$ cat src/rtl/instr_encoder_loader_if.sv
// Handshake and memory-write bundle for instr_encoder_loader.
//   restart, in_valid, in_ready, in_sel/rs/rt/rd/shamt/imm/target : descriptor input side
//   imem_we, imem_addr, imem_wdata                               : instruction-memory write port
//   word_count, full, err_illegal, err_sel                       : loader status
// The master modport is the descriptor source; the slave modport is the loader.
interface instr_encoder_loader_if #(
   parameter int unsigned ADDR_W = 10
);
   logic              restart;
   logic              in_valid;
   logic              in_ready;
   logic [4:0]        in_sel;
   logic [4:0]        in_rs;
   logic [4:0]        in_rt;
   logic [4:0]        in_rd;
   logic [4:0]        in_shamt;
   logic [15:0]       in_imm;
   logic [25:0]       in_target;
   logic              imem_we;
   logic [ADDR_W-1:0] imem_addr;
   logic [31:0]       imem_wdata;
   logic [ADDR_W:0]   word_count;
   logic              full;
   logic              err_illegal;
   logic [4:0]        err_sel;

   modport master (
      output restart, in_valid, in_sel, in_rs, in_rt, in_rd, in_shamt, in_imm, in_target,
      input  in_ready, imem_we, imem_addr, imem_wdata, word_count, full, err_illegal, err_sel
   );

   modport slave (
      input  restart, in_valid, in_sel, in_rs, in_rt, in_rd, in_shamt, in_imm, in_target,
      output in_ready, imem_we, imem_addr, imem_wdata, word_count, full, err_illegal, err_sel
   );
endinterface

$ cat src/rtl/instr_encoder_loader.sv
// Sequential MIPS instruction encoder and instruction-memory loader.
// Accepts one descriptor per cycle, packs it into a 32-bit MIPS word and writes it to
// consecutive word addresses, one registered stage after the accept.
//   clk    : rising-edge clock
//   rst    : synchronous active-high reset
//   bus_io : slave side of instr_encoder_loader_if (descriptor in, imem write out, status)
module instr_encoder_loader #(
   parameter int unsigned ADDR_W = 10
) (
   input logic                    clk,
   input logic                    rst,
   instr_encoder_loader_if.slave  bus_io
);
   localparam int unsigned     DEPTH    = 2 ** ADDR_W;
   localparam logic [ADDR_W:0] DepthCnt = (ADDR_W + 1)'(DEPTH);

   typedef enum logic [0:0] {StLoad, StFull} state_e;

   state_e            state_q;
   logic [ADDR_W:0]   count_q;
   logic              we_q;
   logic [ADDR_W-1:0] addr_q;
   logic [31:0]       wdata_q;
   logic              err_q;
   logic [4:0]        err_sel_q;

   logic            accept;
   logic            legal;
   logic [31:0]     enc;
   logic [ADDR_W:0] count_inc;

   // Encoder fields
   logic [5:0] op;
   logic [5:0] funct;
   logic [4:0] f_rs;
   logic [4:0] f_rt;
   logic [4:0] f_rd;
   logic [4:0] f_sh;
   logic       is_j;
   logic       is_r;

   assign bus_io.in_ready = (state_q != StFull) && !bus_io.restart && !rst;
   assign accept          = bus_io.in_valid && bus_io.in_ready;
   assign count_inc       = count_q + 1'b1;

   always_comb begin
      op    = 6'h00;
      funct = 6'h00;
      f_rs  = bus_io.in_rs;
      f_rt  = bus_io.in_rt;
      f_rd  = bus_io.in_rd;
      f_sh  = 5'd0;
      is_j  = 1'b0;
      is_r  = 1'b0;
      legal = 1'b1;
      case (bus_io.in_sel)
         5'd0:  begin is_r = 1'b1; funct = 6'h20; end
         5'd1:  begin is_r = 1'b1; funct = 6'h21; end
         5'd2:  begin is_r = 1'b1; funct = 6'h22; end
         5'd3:  begin is_r = 1'b1; funct = 6'h23; end
         5'd4:  begin is_r = 1'b1; funct = 6'h24; end
         5'd5:  begin is_r = 1'b1; funct = 6'h25; end
         5'd6:  begin is_r = 1'b1; funct = 6'h27; end
         5'd7:  begin is_r = 1'b1; funct = 6'h26; end
         5'd8:  begin is_r = 1'b1; funct = 6'h2A; end
         5'd9:  begin is_r = 1'b1; funct = 6'h2B; end
         // Shifts carry shamt and ignore rs
         5'd10: begin is_r = 1'b1; funct = 6'h00; f_rs = 5'd0; f_sh = bus_io.in_shamt; end
         5'd11: begin is_r = 1'b1; funct = 6'h02; f_rs = 5'd0; f_sh = bus_io.in_shamt; end
         // JR only carries rs
         5'd12: begin is_r = 1'b1; funct = 6'h08; f_rt = 5'd0; f_rd = 5'd0; end
         5'd13: begin is_j = 1'b1; op = 6'h02; end
         5'd14: begin is_j = 1'b1; op = 6'h03; end
         5'd15: begin op = 6'h0F; f_rs = 5'd0; end
         5'd16: op = 6'h05;
         5'd17: op = 6'h04;
         5'd18: op = 6'h2B;
         5'd19: op = 6'h23;
         5'd20: op = 6'h08;
         5'd21: op = 6'h0D;
         default: legal = 1'b0;
      endcase

      if (is_j) begin
         enc = {op, bus_io.in_target};
      end else if (is_r) begin
         enc = {op, f_rs, f_rt, f_rd, f_sh, funct};
      end else begin
         enc = {op, f_rs, f_rt, bus_io.in_imm};
      end
   end

   always_ff @(posedge clk) begin
      if (rst) begin
         state_q   <= StLoad;
         count_q   <= '0;
         we_q      <= 1'b0;
         addr_q    <= '0;
         wdata_q   <= '0;
         err_q     <= 1'b0;
         err_sel_q <= '0;
      end else begin
         // The write strobe is a single-cycle pulse per legal accept; a write already
         // registered drains on its own even when restart arrives.
         we_q <= 1'b0;
         if (bus_io.restart) begin
            state_q   <= StLoad;
            count_q   <= '0;
            err_q     <= 1'b0;
            err_sel_q <= '0;
         end else if (accept) begin
            if (legal) begin
               we_q    <= 1'b1;
               addr_q  <= count_q[ADDR_W-1:0];
               wdata_q <= enc;
               count_q <= count_inc;
               if (count_inc == DepthCnt) begin
                  state_q <= StFull;
               end
            end else if (!err_q) begin
               err_q     <= 1'b1;
               err_sel_q <= bus_io.in_sel;
            end
         end
      end
   end

   assign bus_io.imem_we     = we_q;
   assign bus_io.imem_addr   = addr_q;
   assign bus_io.imem_wdata  = wdata_q;
   assign bus_io.word_count  = count_q;
   assign bus_io.full        = (state_q == StFull);
   assign bus_io.err_illegal = err_q;
   assign bus_io.err_sel     = err_sel_q;
endmodule

$ cat src/flat_wrapper.sv
// flat-port wrapper written by rule: the top's interface ports become plain ports
module instr_encoder_loader_flat 
#(
   parameter int unsigned ADDR_W = 10
)
  (clk, rst, bus_io_restart, bus_io_in_valid, bus_io_in_sel, bus_io_in_rs, bus_io_in_rt, bus_io_in_rd, bus_io_in_shamt, bus_io_in_imm, bus_io_in_target, bus_io_in_ready, bus_io_imem_we, bus_io_imem_addr, bus_io_imem_wdata, bus_io_word_count, bus_io_full, bus_io_err_illegal, bus_io_err_sel);
  instr_encoder_loader_if #(.ADDR_W(ADDR_W)) bus_io_i ();
  input logic clk;
  input logic rst;
  input wire logic [$bits(bus_io_i.restart)-1:0] bus_io_restart;
  input wire logic [$bits(bus_io_i.in_valid)-1:0] bus_io_in_valid;
  input wire logic [$bits(bus_io_i.in_sel)-1:0] bus_io_in_sel;
  input wire logic [$bits(bus_io_i.in_rs)-1:0] bus_io_in_rs;
  input wire logic [$bits(bus_io_i.in_rt)-1:0] bus_io_in_rt;
  input wire logic [$bits(bus_io_i.in_rd)-1:0] bus_io_in_rd;
  input wire logic [$bits(bus_io_i.in_shamt)-1:0] bus_io_in_shamt;
  input wire logic [$bits(bus_io_i.in_imm)-1:0] bus_io_in_imm;
  input wire logic [$bits(bus_io_i.in_target)-1:0] bus_io_in_target;
  output wire logic [$bits(bus_io_i.in_ready)-1:0] bus_io_in_ready;
  output wire logic [$bits(bus_io_i.imem_we)-1:0] bus_io_imem_we;
  output wire logic [$bits(bus_io_i.imem_addr)-1:0] bus_io_imem_addr;
  output wire logic [$bits(bus_io_i.imem_wdata)-1:0] bus_io_imem_wdata;
  output wire logic [$bits(bus_io_i.word_count)-1:0] bus_io_word_count;
  output wire logic [$bits(bus_io_i.full)-1:0] bus_io_full;
  output wire logic [$bits(bus_io_i.err_illegal)-1:0] bus_io_err_illegal;
  output wire logic [$bits(bus_io_i.err_sel)-1:0] bus_io_err_sel;
  assign bus_io_i.restart = bus_io_restart;
  assign bus_io_i.in_valid = bus_io_in_valid;
  assign bus_io_i.in_sel = bus_io_in_sel;
  assign bus_io_i.in_rs = bus_io_in_rs;
  assign bus_io_i.in_rt = bus_io_in_rt;
  assign bus_io_i.in_rd = bus_io_in_rd;
  assign bus_io_i.in_shamt = bus_io_in_shamt;
  assign bus_io_i.in_imm = bus_io_in_imm;
  assign bus_io_i.in_target = bus_io_in_target;
  assign bus_io_in_ready = bus_io_i.in_ready;
  assign bus_io_imem_we = bus_io_i.imem_we;
  assign bus_io_imem_addr = bus_io_i.imem_addr;
  assign bus_io_imem_wdata = bus_io_i.imem_wdata;
  assign bus_io_word_count = bus_io_i.word_count;
  assign bus_io_full = bus_io_i.full;
  assign bus_io_err_illegal = bus_io_i.err_illegal;
  assign bus_io_err_sel = bus_io_i.err_sel;
  instr_encoder_loader #(.ADDR_W(ADDR_W)) u_core (.clk(clk), .rst(rst), .bus_io(bus_io_i));
endmodule
$ cat config.mk
export PLATFORM = ihp-sg13g2
export DESIGN_NAME = instr_encoder_loader_flat
export DESIGN_NICKNAME = d
export VERILOG_FILES = /design/src/rtl/instr_encoder_loader_if.sv /design/src/rtl/instr_encoder_loader.sv /design/src/flat_wrapper.sv
export SDC_FILE = /design/constraint.sdc
export NUM_CORES = 1
export LEC_CHECK = 0
export ABC_CLOCK_PERIOD_IN_PS = 2100
export BUFFER_PORTS_ARGS = -buffer_cell sg13g2_buf_2
export CAP_MARGIN = 20
export CORE_ASPECT_RATIO = 1.75
export CORE_UTILIZATION = 50
export CTS_CLUSTER_SIZE = 4
export DETAILED_ROUTE_END_ITERATION = 10
export HOLD_SLACK_MARGIN = 0.15
export PLACE_DENSITY = 0.79
export SYNTH_ARGS = -nofsm -noshare
export SYNTH_HDL_FRONTEND = slang
export SYNTH_SLANG_ARGS = --single-unit
$ cat constraint.sdc
create_clock -name clk -period 2.1 [get_ports clk]
set_input_delay 0.63 -clock clk [delete_from_list [all_inputs] [get_ports clk]]
set_output_delay 0.63 -clock clk [all_outputs]
set_load 0.01 [all_outputs]
# Yosys cells after proc, flatten, opt, wreduce, memory -nomap -nowiden
# Index checks and enable logic that the tools add are counted.
# Widths: inputs -> output; s select.
# op_classes
add_sub_neg,1
multipliers,0
div,0
magnitude_cmp,0
eq_ne,22
shift,0
mux,12
n_bitwise,5
n_reduce_logical,18
# ops
op,n
$pmux 6 s12,1
$pmux 6 s9,1
$eq 5x4->1 const B,8
$eq 5x5->1 const B,6
$mux 26,1
$reduce_or 22->1,1
$eq 5x3->1 const B,4
$mux 5,4
$mux 16,1
$reduce_or 13->1,1
$add 11x1->11 const B,1
$eq 11x11->1 const B,1
$eq 5x2->1 const B,2
$reduce_and 3->1,3
$reduce_or 2->1,3
$reduce_or 3->1,2
$eq 5x1->1 const B,1
$logic_not 5->1,1
$not 1->1,5
$mux 1,4
$reduce_and 2->1,2
$logic_and 1x1->1,3
$logic_not 1->1,2
# totals
register_bits,61
latch_bits,0
ramBits,0
rom_bits,0
input_bits,71
output_inout_bits,62
word_cells,65
n_memories,0

# Longest topological paths before layout
# Gate-level depths: netlist (run 1).
# logic_depth
ltp_word,6
depth_mapped,7
depth_no_buf,4

# Worst setup path before layout (run 1)
# OpenSTA, ideal clock, no wires.
# synth_timing
kind,in2out
startpoint,in rst
endpoint,out bus_io_in_ready
arrival_time_ns,1.291
required_time_ns,1.470
path_slack_ns,0.179
stages,6
path_buffers,4
cell_sequence,buf_4 > or2_1 > buf_1 > buf_1 > buf_1 > nor2_1
# synth_between
elab_chain_cells,2
# synth_rtl
item,line,text
"start, declared",flat_wrapper.sv:9,input logic rst;
$logic_not 1->1,instr_encoder_loader.sv:42,assign bus_io.in_ready = (state_q != StFull) && !bus_io.restart && !rst;
$logic_and 1x1->1,instr_encoder_loader.sv:42,
"end, declared",flat_wrapper.sv:19,output wire logic [$bits(bus_io_i.in_ready)-1:0] bus_io_in_ready;
# Every way passes these cells.

# Worst setup path in the final report (run 1)
# Same ends and word-level chain as after synthesis.

==> results of run 1 <==
registers in the layout, summed over array words and instances, names as in the netlist:
name / count
u_core.bus_io.err_sel: 5
u_core.bus_io.full: 1
u_core.bus_io.err_illegal: 1
u_core.bus_io.word_count: 11
u_core.bus_io.imem_we: 1
u_core.bus_io.imem_addr: 10
u_core.bus_io.imem_wdata: 31
kinds of logic (layout without fill, tap and decap cells):
kind of cell | count (synthesis) | in the layout
buffers and inverters | 71 | 235
multiplexers | 12 | 12
AO/OA/AOI/OAI | 117 | 117
AND/OR/NAND/NOR | 157 | 157
flip-flops | 60 | 60
other | 2 | 61
XOR/XNOR | 1 | 1
routing by layer:
metal	GRT usage (%)	up-vias	share of wire, %
Metal2	29.4	1701	56
Metal1	-	1934	-
Metal4	2.15	0	7.6
Metal5	0	-	0
Metal3	13.0	166	37
worst max-delay path: stages:
cell    delay (ns)
buf_2         0.10
or2_1         0.16
nor2_1        0.07
buf_2         0.09
cell usage after synthesis:
| library cell | n | area [µm²] |
|---|---|---|
| nand2_1 | 19 | 138 |
| tiehi | 1 | 7.26 |
| o21ai_1 | 52 | 472 |
| and4_1 | 1 | 14.5 |
| buf_1 | 36 | 261 |
| or2_1 | 5 | 45.4 |
| nor2b_1 | 19 | 172 |
| dfrbpq_1 | 60 | 2940 |
| nor2_1 | 16 | 116 |
| or3_1 | 12 | 152 |
| nand4_1 | 7 | 76.2 |
| nand2b_1 | 7 | 63.5 |
| nand3_1 | 28 | 254 |
| tielo | 1 | 7.26 |
| nor2_2 | 3 | 32.7 |
| buf_4 | 1 | 14.5 |
| nand3b_1 | 8 | 102 |
| and3_1 | 6 | 76.2 |
| a21oi_1 | 26 | 236 |
| inv_1 | 27 | 147 |
| nor3_1 | 12 | 109 |
| a21o_1 | 3 | 38.1 |
| buf_2 | 7 | 63.5 |
| mux2_1 | 12 | 218 |
| nand2_2 | 1 | 10.9 |
| a221oi_1 | 36 | 523 |
| nor4_1 | 5 | 54.4 |
| xnor2_1 | 1 | 14.5 |
| and2_1 | 8 | 72.6 |
worst paths after layout:
kind | cells after the start | slack, ns | endpoint | startpoint
min | 2 | 0.29 | u_core.bus_io.err_sel[4] | u_core.bus_io.err_sel[4]
max reg2reg | 4 | 0.79 | u_core.bus_io.word_count[10] | u_core.bus_io.word_count[1]
max | 4 | 0.42 | bus_io_in_ready | rst
min reg2reg | 2 | 0.29 | u_core.bus_io.err_sel[4] | u_core.bus_io.err_sel[4]
layout make-up:
class / count / area, µm²
Fill cell: 656 / 3710
Tie cell: 61 / 443
Multi-Input combinational cell: 287 / 2990
Clock buffer: 17 / 749
Sequential cell: 60 / 2940
Inverter: 27 / 147
Clock inverter: 4 / 21.8
Timing Repair Buffer: 187 / 1600
power by group through the flow:
stage / sequential [µW] / clock [µW] / combinational [µW]
after floorplan: 1610 / 0 / 140
after global placement: 1600 / 0 / 250
after detailed placement: 1610 / 0 / 255
after CTS: 1590 / 1600 / 257
after global routing: 1590 / 1650 / 287
final: 1590 / 1570 / 260
through the flow:
step / hold WS [ns] / instance area (µm²) / worst slack [ns]
after global routing: 0.302 / 8890 / 0.376
after detailed placement: 0.282 / 8120 / 0.326
after global placement: 0.274 / 8120 / 0.342
after floorplan: 0.287 / 6860 / 0.179
after CTS: 0.289 / 8890 / 0.419
final: 0.285 / 8890 / 0.419
==> impl_metrics.yaml, run 1 <==
final_layout:
  final_cell_mix: "134 x buf_2, 60 x dfrbpq_1, 60 x tiehi"
  utilization_pct: 70.6
  diodes: 0
  stdcell_count: 643
  area_delta_synth_final_pct: 38.3
  final_common_cell: "buf_2"
  drive_gt1_share_pct: 24.1
  finalNetCount: 712
clock_tree:
  clock_latency_ns: 0.29
  cts_buffer_depth: 2
  cts_tree: "done"
  hold_buffers: 0
  clkSinkCount: 60
  cts_htree_levels: 4
  cts_made_buffers: 17
  cts_resized: 0
  postCtsSetupBuffers: 0
  cts_root_buf: "buf_8"
  clk_pin_slew_ns: 0.03
logic_synthesis:
  yosysWarnings: 1
  synth_xor_xnor_area_share_pct: 0.226
  syn_area_um2: 6430
  ys_seq_area_share_pct: 45.7
  synth_comb_area_leader: "simple AND/OR/NAND/NOR gates"
  synth_compound_area_share_pct: 19.7
  syn_inst: 420
  muxShareOfSynthArea_pct: 3.39
  avgSynthCellArea_um2: 15.3
  ys_ff_latch: 60
  synthSimpleGateAreaFrac_pct: 23.2
  ys_types: 29
floorplanning:
  die_area_um2: 22300
  fp-row-count: 39
  die_h_um: 185
  die_w_um: 121
  tap_cells: 0
  design.core.area_um2: 12600
  start_util_pct: 51.1
  ios: 133
route:
  via_count: 3801
  wl_per_cell_um: 26.1
  drc_errors: 0
  postRouteAntennaNets: 0
  metal4_length_um: 1280
  wl_metal3_um: 6150
  drtPass1Iterations: 5
  viasPerCell: 5.91
  first_iter_violations: 280
  metal2Wirelength_um: 9340
  wirelength_um: 16800
setup_path:
  end_kind: "output pin"
  start_kind: "input pin"
  crit_fanout: 7
  worstPathArrival_ns: 1.05
  cp.required_ns: 1.47
  path_class: "in -> out"
timing:
  max_freq_mhz: 595
  drv_fanout: 1
  post-route-period-util_pct: 80.0
  period_minus_slack_ns: 1.68
  rsz0062_at_grt: "no"
  max-slew-margin-rel_pct: 85.2
  setup-tns-final_ns: 0
  drv_slew: 0
  worst_pin_slew_ns: 0.371
  finalHoldViolCount: 0
  finClkSkew_ns: 0.00609
  setup_violations: 0
place:
  port_buffers: 131
  gp_congestion: 0.550
  post-dp-hpwl_um: 13500
  placedCellCount: 622
pwr:
  power.density_nw_per_um2: 385
  p_leak_uw: 0.283
  total_power_uw: 3420
  p_switching_uw: 590
  p_seq_share_pct: 46.5
  ir_worst_vdd_uv: 5160
  pwr-share-comb_pct: 7.6
  clock_power_share_pct: 45.9
  p_int_uw: 2830
  swShare_pct: 17.2
global_routing:
  grt_remaining_overflow: 0
  antenna_found_initial: 0
  grt_usage_pct: 10.7
  grt_max_degree: 17
  grt_pass1_vias: 3804
  grt_first_pass_wirelength_um: 25900
run_status:
  status: "complete, but fails checks"
  violations: "fanout limit"
run:
  drv_cap: 0
worst_hold_path:
  hp-class: "reg -> reg"
Note: power is estimated with default switching activity, not from simulation.
==> run 2: changes to the inputs <==
Settings changed: ABC_CLOCK_PERIOD_IN_PS 2100 to 1630.
Clock period 2.1 ns to 1.63 ns, I/O delays scaled along.
==> run 2 against run 1 <==
Against the previous run:
- the flow still finishes with violations (fanout limit)
- critical path depth unchanged
- sequential share of layout area decreased by 0.64 points
- power increased by 29%
- clock power increased by 29%
- combinational power increased by 36%
- largest cell class unchanged
- largest power group unchanged
==> impl_metrics.yaml, run 2 (synthesis gave the netlist of run 1 again) <==
clock_tree:
  cts_made_buffers: 17
  cts_root_buf: "buf_8"
  hold_buffers: 0
  cts_htree_levels: 4
  postCtsSetupBuffers: 0
  clk_pin_slew_ns: 0.03
  cts_buffer_depth: 2
  clkSinkCount: 60
  cts_tree: "done"
  cts_resized: 0
  clock_latency_ns: 0.29
global_routing:
  use_metal4_pct: 0.786
  grt_remaining_overflow: 0
  top_usage_layer: "Metal2"
  grt_usage_pct: 10.8
  grt_first_pass_wirelength_um: 26300
  antenna_found_initial: 0
  gr-usage-metal3_pct: 12.9
  grt_pass1_vias: 3783
  grt_max_degree: 17
  grt_use_metal2_pct: 31.7
setup_path:
  path_class: "in -> out"
  r2r-start: "u_core.bus_io.word_count[0]"
  cp.required_ns: 1.14
  start_kind: "input pin"
  worstPathArrival_ns: 0.91
  startpoint: "rst"
  crit_fanout: 5
  end_kind: "output pin"
timing:
  drv_fanout: 1
  max_freq_mhz: 717
  finalHoldViolCount: 0
  drv_slew: 0
  rsz0062_at_grt: "no"
  worst_pin_slew_ns: 0.249
  setup-tns-final_ns: 0
  post-route-period-util_pct: 85.6
  max-slew-margin-rel_pct: 90.1
  period_minus_slack_ns: 1.39
  finClkSkew_ns: 0.00494
  setup_violations: 0
floorplanning:
  die_area_um2: 22300
  die_h_um: 185
  tap_cells: 0
  die_w_um: 121
  design.core.area_um2: 12600
  fp-row-count: 39
  start_util_pct: 51.1
  ios: 133
worst_hold_path:
  worstHoldStart: "u_core.bus_io.imem_wdata[27]"
  hp-class: "reg -> reg"
route:
  drc_errors: 0
  viasPerCell: 6.04
  drtPass1Iterations: 4
  via_count: 3947
  first_iter_violations: 354
  postRouteAntennaNets: 0
  wl_per_cell_um: 26.5
  wirelength_um: 17400
place:
  post-dp-hpwl_um: 14100
  gp_congestion: 0.554
  port_buffers: 131
  placed_cell_area_um2: 8290
final_layout:
  area_delta_synth_final_pct: 41.0
  multi_input_area_um2: 2990
  post-route-cell-area_um2: 9060
  final_common_cell: "buf_2"
  nFillCells: 618
  finalNetCount: 723
  largest_reg_flops: 31
  drive_gt1_share_pct: 25.8
  regArea_um2: 2940
  final_cell_mix: "142 x buf_2, 60 x dfrbpq_1, 60 x tiehi"
  diodes: 0
pwr:
  p_leak_uw: 0.280
  power.density_nw_per_um2: 489
  ir_worst_vdd_uv: 6460
run:
  drv_cap: 0
run_status:
  status: "complete, but fails checks"
  violations: "fanout limit"
-- run 2: changes by cell type in the layout (fill, tap and decap cells not counted), sizes merged --
| cell | before | now |
|---|---|---|
| buf | 204 | 215 |
-- run 2: through the flow --
| step | total power (µW) | worst slack [ns] | hold WS [ns] | cells | util (%) |
|---|---|---|---|---|---|
| 2_1_floorplan | 2250 | 0.0226 | 0.287 | 479 | - |
| 3_3_place_gp | 2400 | 0.110 | 0.283 | 633 | 65.8 |
| 3_5_place_dp | 2410 | 0.0636 | 0.287 | 633 | 65.8 |
| 4_1_cts | 4440 | 0.225 | 0.294 | 654 | 72.0 |
| 5_1_grt | 4560 | 0.181 | 0.312 | 654 | 72.0 |
| 6_report | 4430 | 0.235 | 0.295 | 654 | 72.0 |
-- run 2: layout make-up --
type                       count  area share, %
clock buffer                  17           8.27
timing repair buffer         198           19.6
tie                           61           4.88
multi-input combinational    287           33.0
clock inverter                 4          0.240
inverter                      27           1.62
sequential                    60           32.4
-- run 2: critical path, cell delays in order --
cell	delay [ns]
buf_2	0.10
or2_1	0.16
nor2_1	0.07
buf_2	0.09
-- run 2: power by group --
group / total [µW] / switching [µW] / internal, µW
clock: 2030 / 553 / 1470
sequential: 2050 / 11.1 / 2040
combinational: 354 / 202 / 152
-- run 2: final timing paths --
kind                                                     end  slack (ns)  cells after the start
worst min register to register  u_core.bus_io.imem_wdata[27]        0.29                      2
worst min-delay path            u_core.bus_io.imem_wdata[27]        0.29                      2
worst max register to register   u_core.bus_io.word_count[9]        0.40                      5
worst max-delay path                         bus_io_in_ready        0.24                      4
-- run 2: routing by layer --
metal	part of all wire (%)	wire length, µm	vias up
Metal5	0.046	8	-
Metal4	6.4	1120	2
Metal3	35	6100	193
Metal2	58	10100	1786
Metal1	-	-	1966
==> run 3: changes to the inputs <==
Settings changed: ABC_CLOCK_PERIOD_IN_PS 1630 to 1600.
Clock period 1.63 ns to 1.6 ns, I/O delays scaled along.
==> run 3 against run 2 <==
Against the previous run:
- the flow still finishes with violations (fanout limit)
- clock power grew 2%
- non-clock buffer count grew 4
- sequential share of layout area is essentially flat
- clock skew shrank 0.0012 ns
- combinational power is essentially flat
- global-route usage shrank 0.39 points
- core utilization grew 0.10 points
- setup slack lost 0.061 ns
- critical path type unchanged
- critical endpoint unchanged
- largest cell class unchanged
- highest routed layer unchanged
==> impl_metrics.yaml, run 3 (synthesis gave the netlist of run 1 again) <==
timing:
  worst_pin_slew_ns: 0.253
  max_freq_mhz: 701
  rsz0062_at_grt: "no"
  drv_fanout: 1
  finClkSkew_ns: 0.00375
  hold-worst-slack_ns: 0.290
  max-slew-margin-rel_pct: 89.9
  drv_slew: 0
  period_minus_slack_ns: 1.43
  setup-tns-final_ns: 0
  setup_violations: 0
  post-route-period-util_pct: 89.1
  finalHoldViolCount: 0
global_routing:
  top_usage_layer: "Metal2"
  grt_use_metal2_pct: 30.4
  grt_max_degree: 17
  gr-usage-metal3_pct: 12.5
  grt_remaining_overflow: 0
  antenna_found_initial: 0
  grt_first_pass_wirelength_um: 25500
  grt_pass1_vias: 3679
  use_metal4_pct: 0.910
  grt_usage_pct: 10.4
route:
  first_iter_violations: 462
  wl_per_cell_um: 25.8
  drtPass1Iterations: 5
  via_count: 3925
  postRouteAntennaNets: 0
  wirelength_um: 17000
  drc_errors: 0
  viasPerCell: 5.97
place:
  post-dp-hpwl_um: 13900
  port_buffers: 131
  gp_congestion: 0.536
clock_tree:
  clk_pin_slew_ns: 0.03
  postCtsSetupBuffers: 0
  cts_buffer_depth: 2
  cts_htree_levels: 4
  hold_buffers: 0
  cts_root_buf: "buf_8"
  clkSinkCount: 60
  cts_made_buffers: 17
  clock_latency_ns: 0.29
  cts_tree: "done"
  cts_resized: 0
setup_path:
  crit_fanout: 5
  start_kind: "input pin"
  path_class: "in -> out"
  end_kind: "output pin"
  cp.required_ns: 1.12
  worstPathArrival_ns: 0.95
pwr:
  p_leak_uw: 0.280
  power.density_nw_per_um2: 498
  p_int_uw: 3730
  total_power_uw: 4520
  swShare_pct: 17.5
  p_switching_uw: 789
  clock_power_share_pct: 45.9
  ir_worst_vdd_uv: 5180
  pwr-share-comb_pct: 7.9
  p_seq_share_pct: 46.2
final_layout:
  largest_reg_flops: 31
  drive_gt1_share_pct: 24.3
  area_delta_synth_final_pct: 41.2
  multi_input_area_um2: 2990
  regArea_um2: 2940
  diodes: 0
  finalNetCount: 727
  nFillCells: 611
  final_common_cell: "buf_2"
  final_cell_mix: "133 x buf_2, 63 x buf_1, 60 x dfrbpq_1, 60 x tiehi, 52 x o21ai_1"
floorplanning:
  die_w_um: 121
  design.core.area_um2: 12600
  die_area_um2: 22300
  tap_cells: 0
  ios: 133
  fp-row-count: 39
  die_h_um: 185
  start_util_pct: 51.1
run:
  drv_cap: 0
run_status:
  violations: "fanout limit"
  status: "complete, but fails checks"
worst_hold_path:
  hp-class: "reg -> reg"
==> run 3: cell types whose count changed in the layout (fill, tap and decap cells not counted) <==
cell,change
buf_2,-9
buf_1,+13
==> run 3: path summary, 6_finish.rpt <==
kind	from	to	slack, ns	cells after the start
setup / recovery	rst	bus_io_in_ready	0.17	5
hold / removal	u_core.bus_io.err_sel[4]	u_core.bus_io.err_sel[4]	0.29	2
setup reg to reg	u_core.bus_io.word_count[1]	u_core.bus_io.word_count[7]	0.30	5
hold reg to reg	u_core.bus_io.err_sel[4]	u_core.bus_io.err_sel[4]	0.29	2
==> run 3: cell type report <==
type / instances / share of cell area, %
Multi-Input combinational cell: 287 / 32.9
Timing Repair Buffer: 202 / 19.7
Inverter: 27 / 1.62
Clock inverter: 4 / 0.240
Sequential cell: 60 / 32.4
Clock buffer: 17 / 8.26
Tie cell: 61 / 4.88
==> run 3: layer usage <==
layer	routed length, µm	share of wire [%]	vias to the layer above
Metal5	21	0.12	-
Metal3	5940	35	195
Metal4	1080	6.4	2
Metal2	9930	58	1757
Metal1	-	-	1971
==> run 3: metrics by stage <==
stage / cell area, µm² / utilization (%) / instances / worst slack, ns
final: 9080 / 72.1 / 658 / 0.174
after global routing: 9080 / 72.1 / 658 / 0.130
after CTS: 9080 / 72.1 / 658 / 0.169
after detailed placement: 8310 / 65.9 / 637 / 0.0543
after global placement: 8310 / 65.9 / 637 / 0.0884
after floorplan: 6860 / - / 479 / 0.0106
==> run 3: power groups by stage <==
| stage | sequential [µW] | combinational [µW] | clock (µW) |
|---|---|---|---|
| after global placement | 2110 | 343 | 0 |
| after detailed placement | 2110 | 350 | 0 |
| after floorplan | 2110 | 183 | 0 |
| after CTS | 2090 | 352 | 2090 |
| after global routing | 2090 | 392 | 2160 |
| final | 2090 | 357 | 2070 |
==> run 3: critical path, cell delays in order <==
cell    delay, ns
buf_2        0.09
or2_1        0.12
buf_1        0.09
nor2_1       0.07
buf_2        0.09
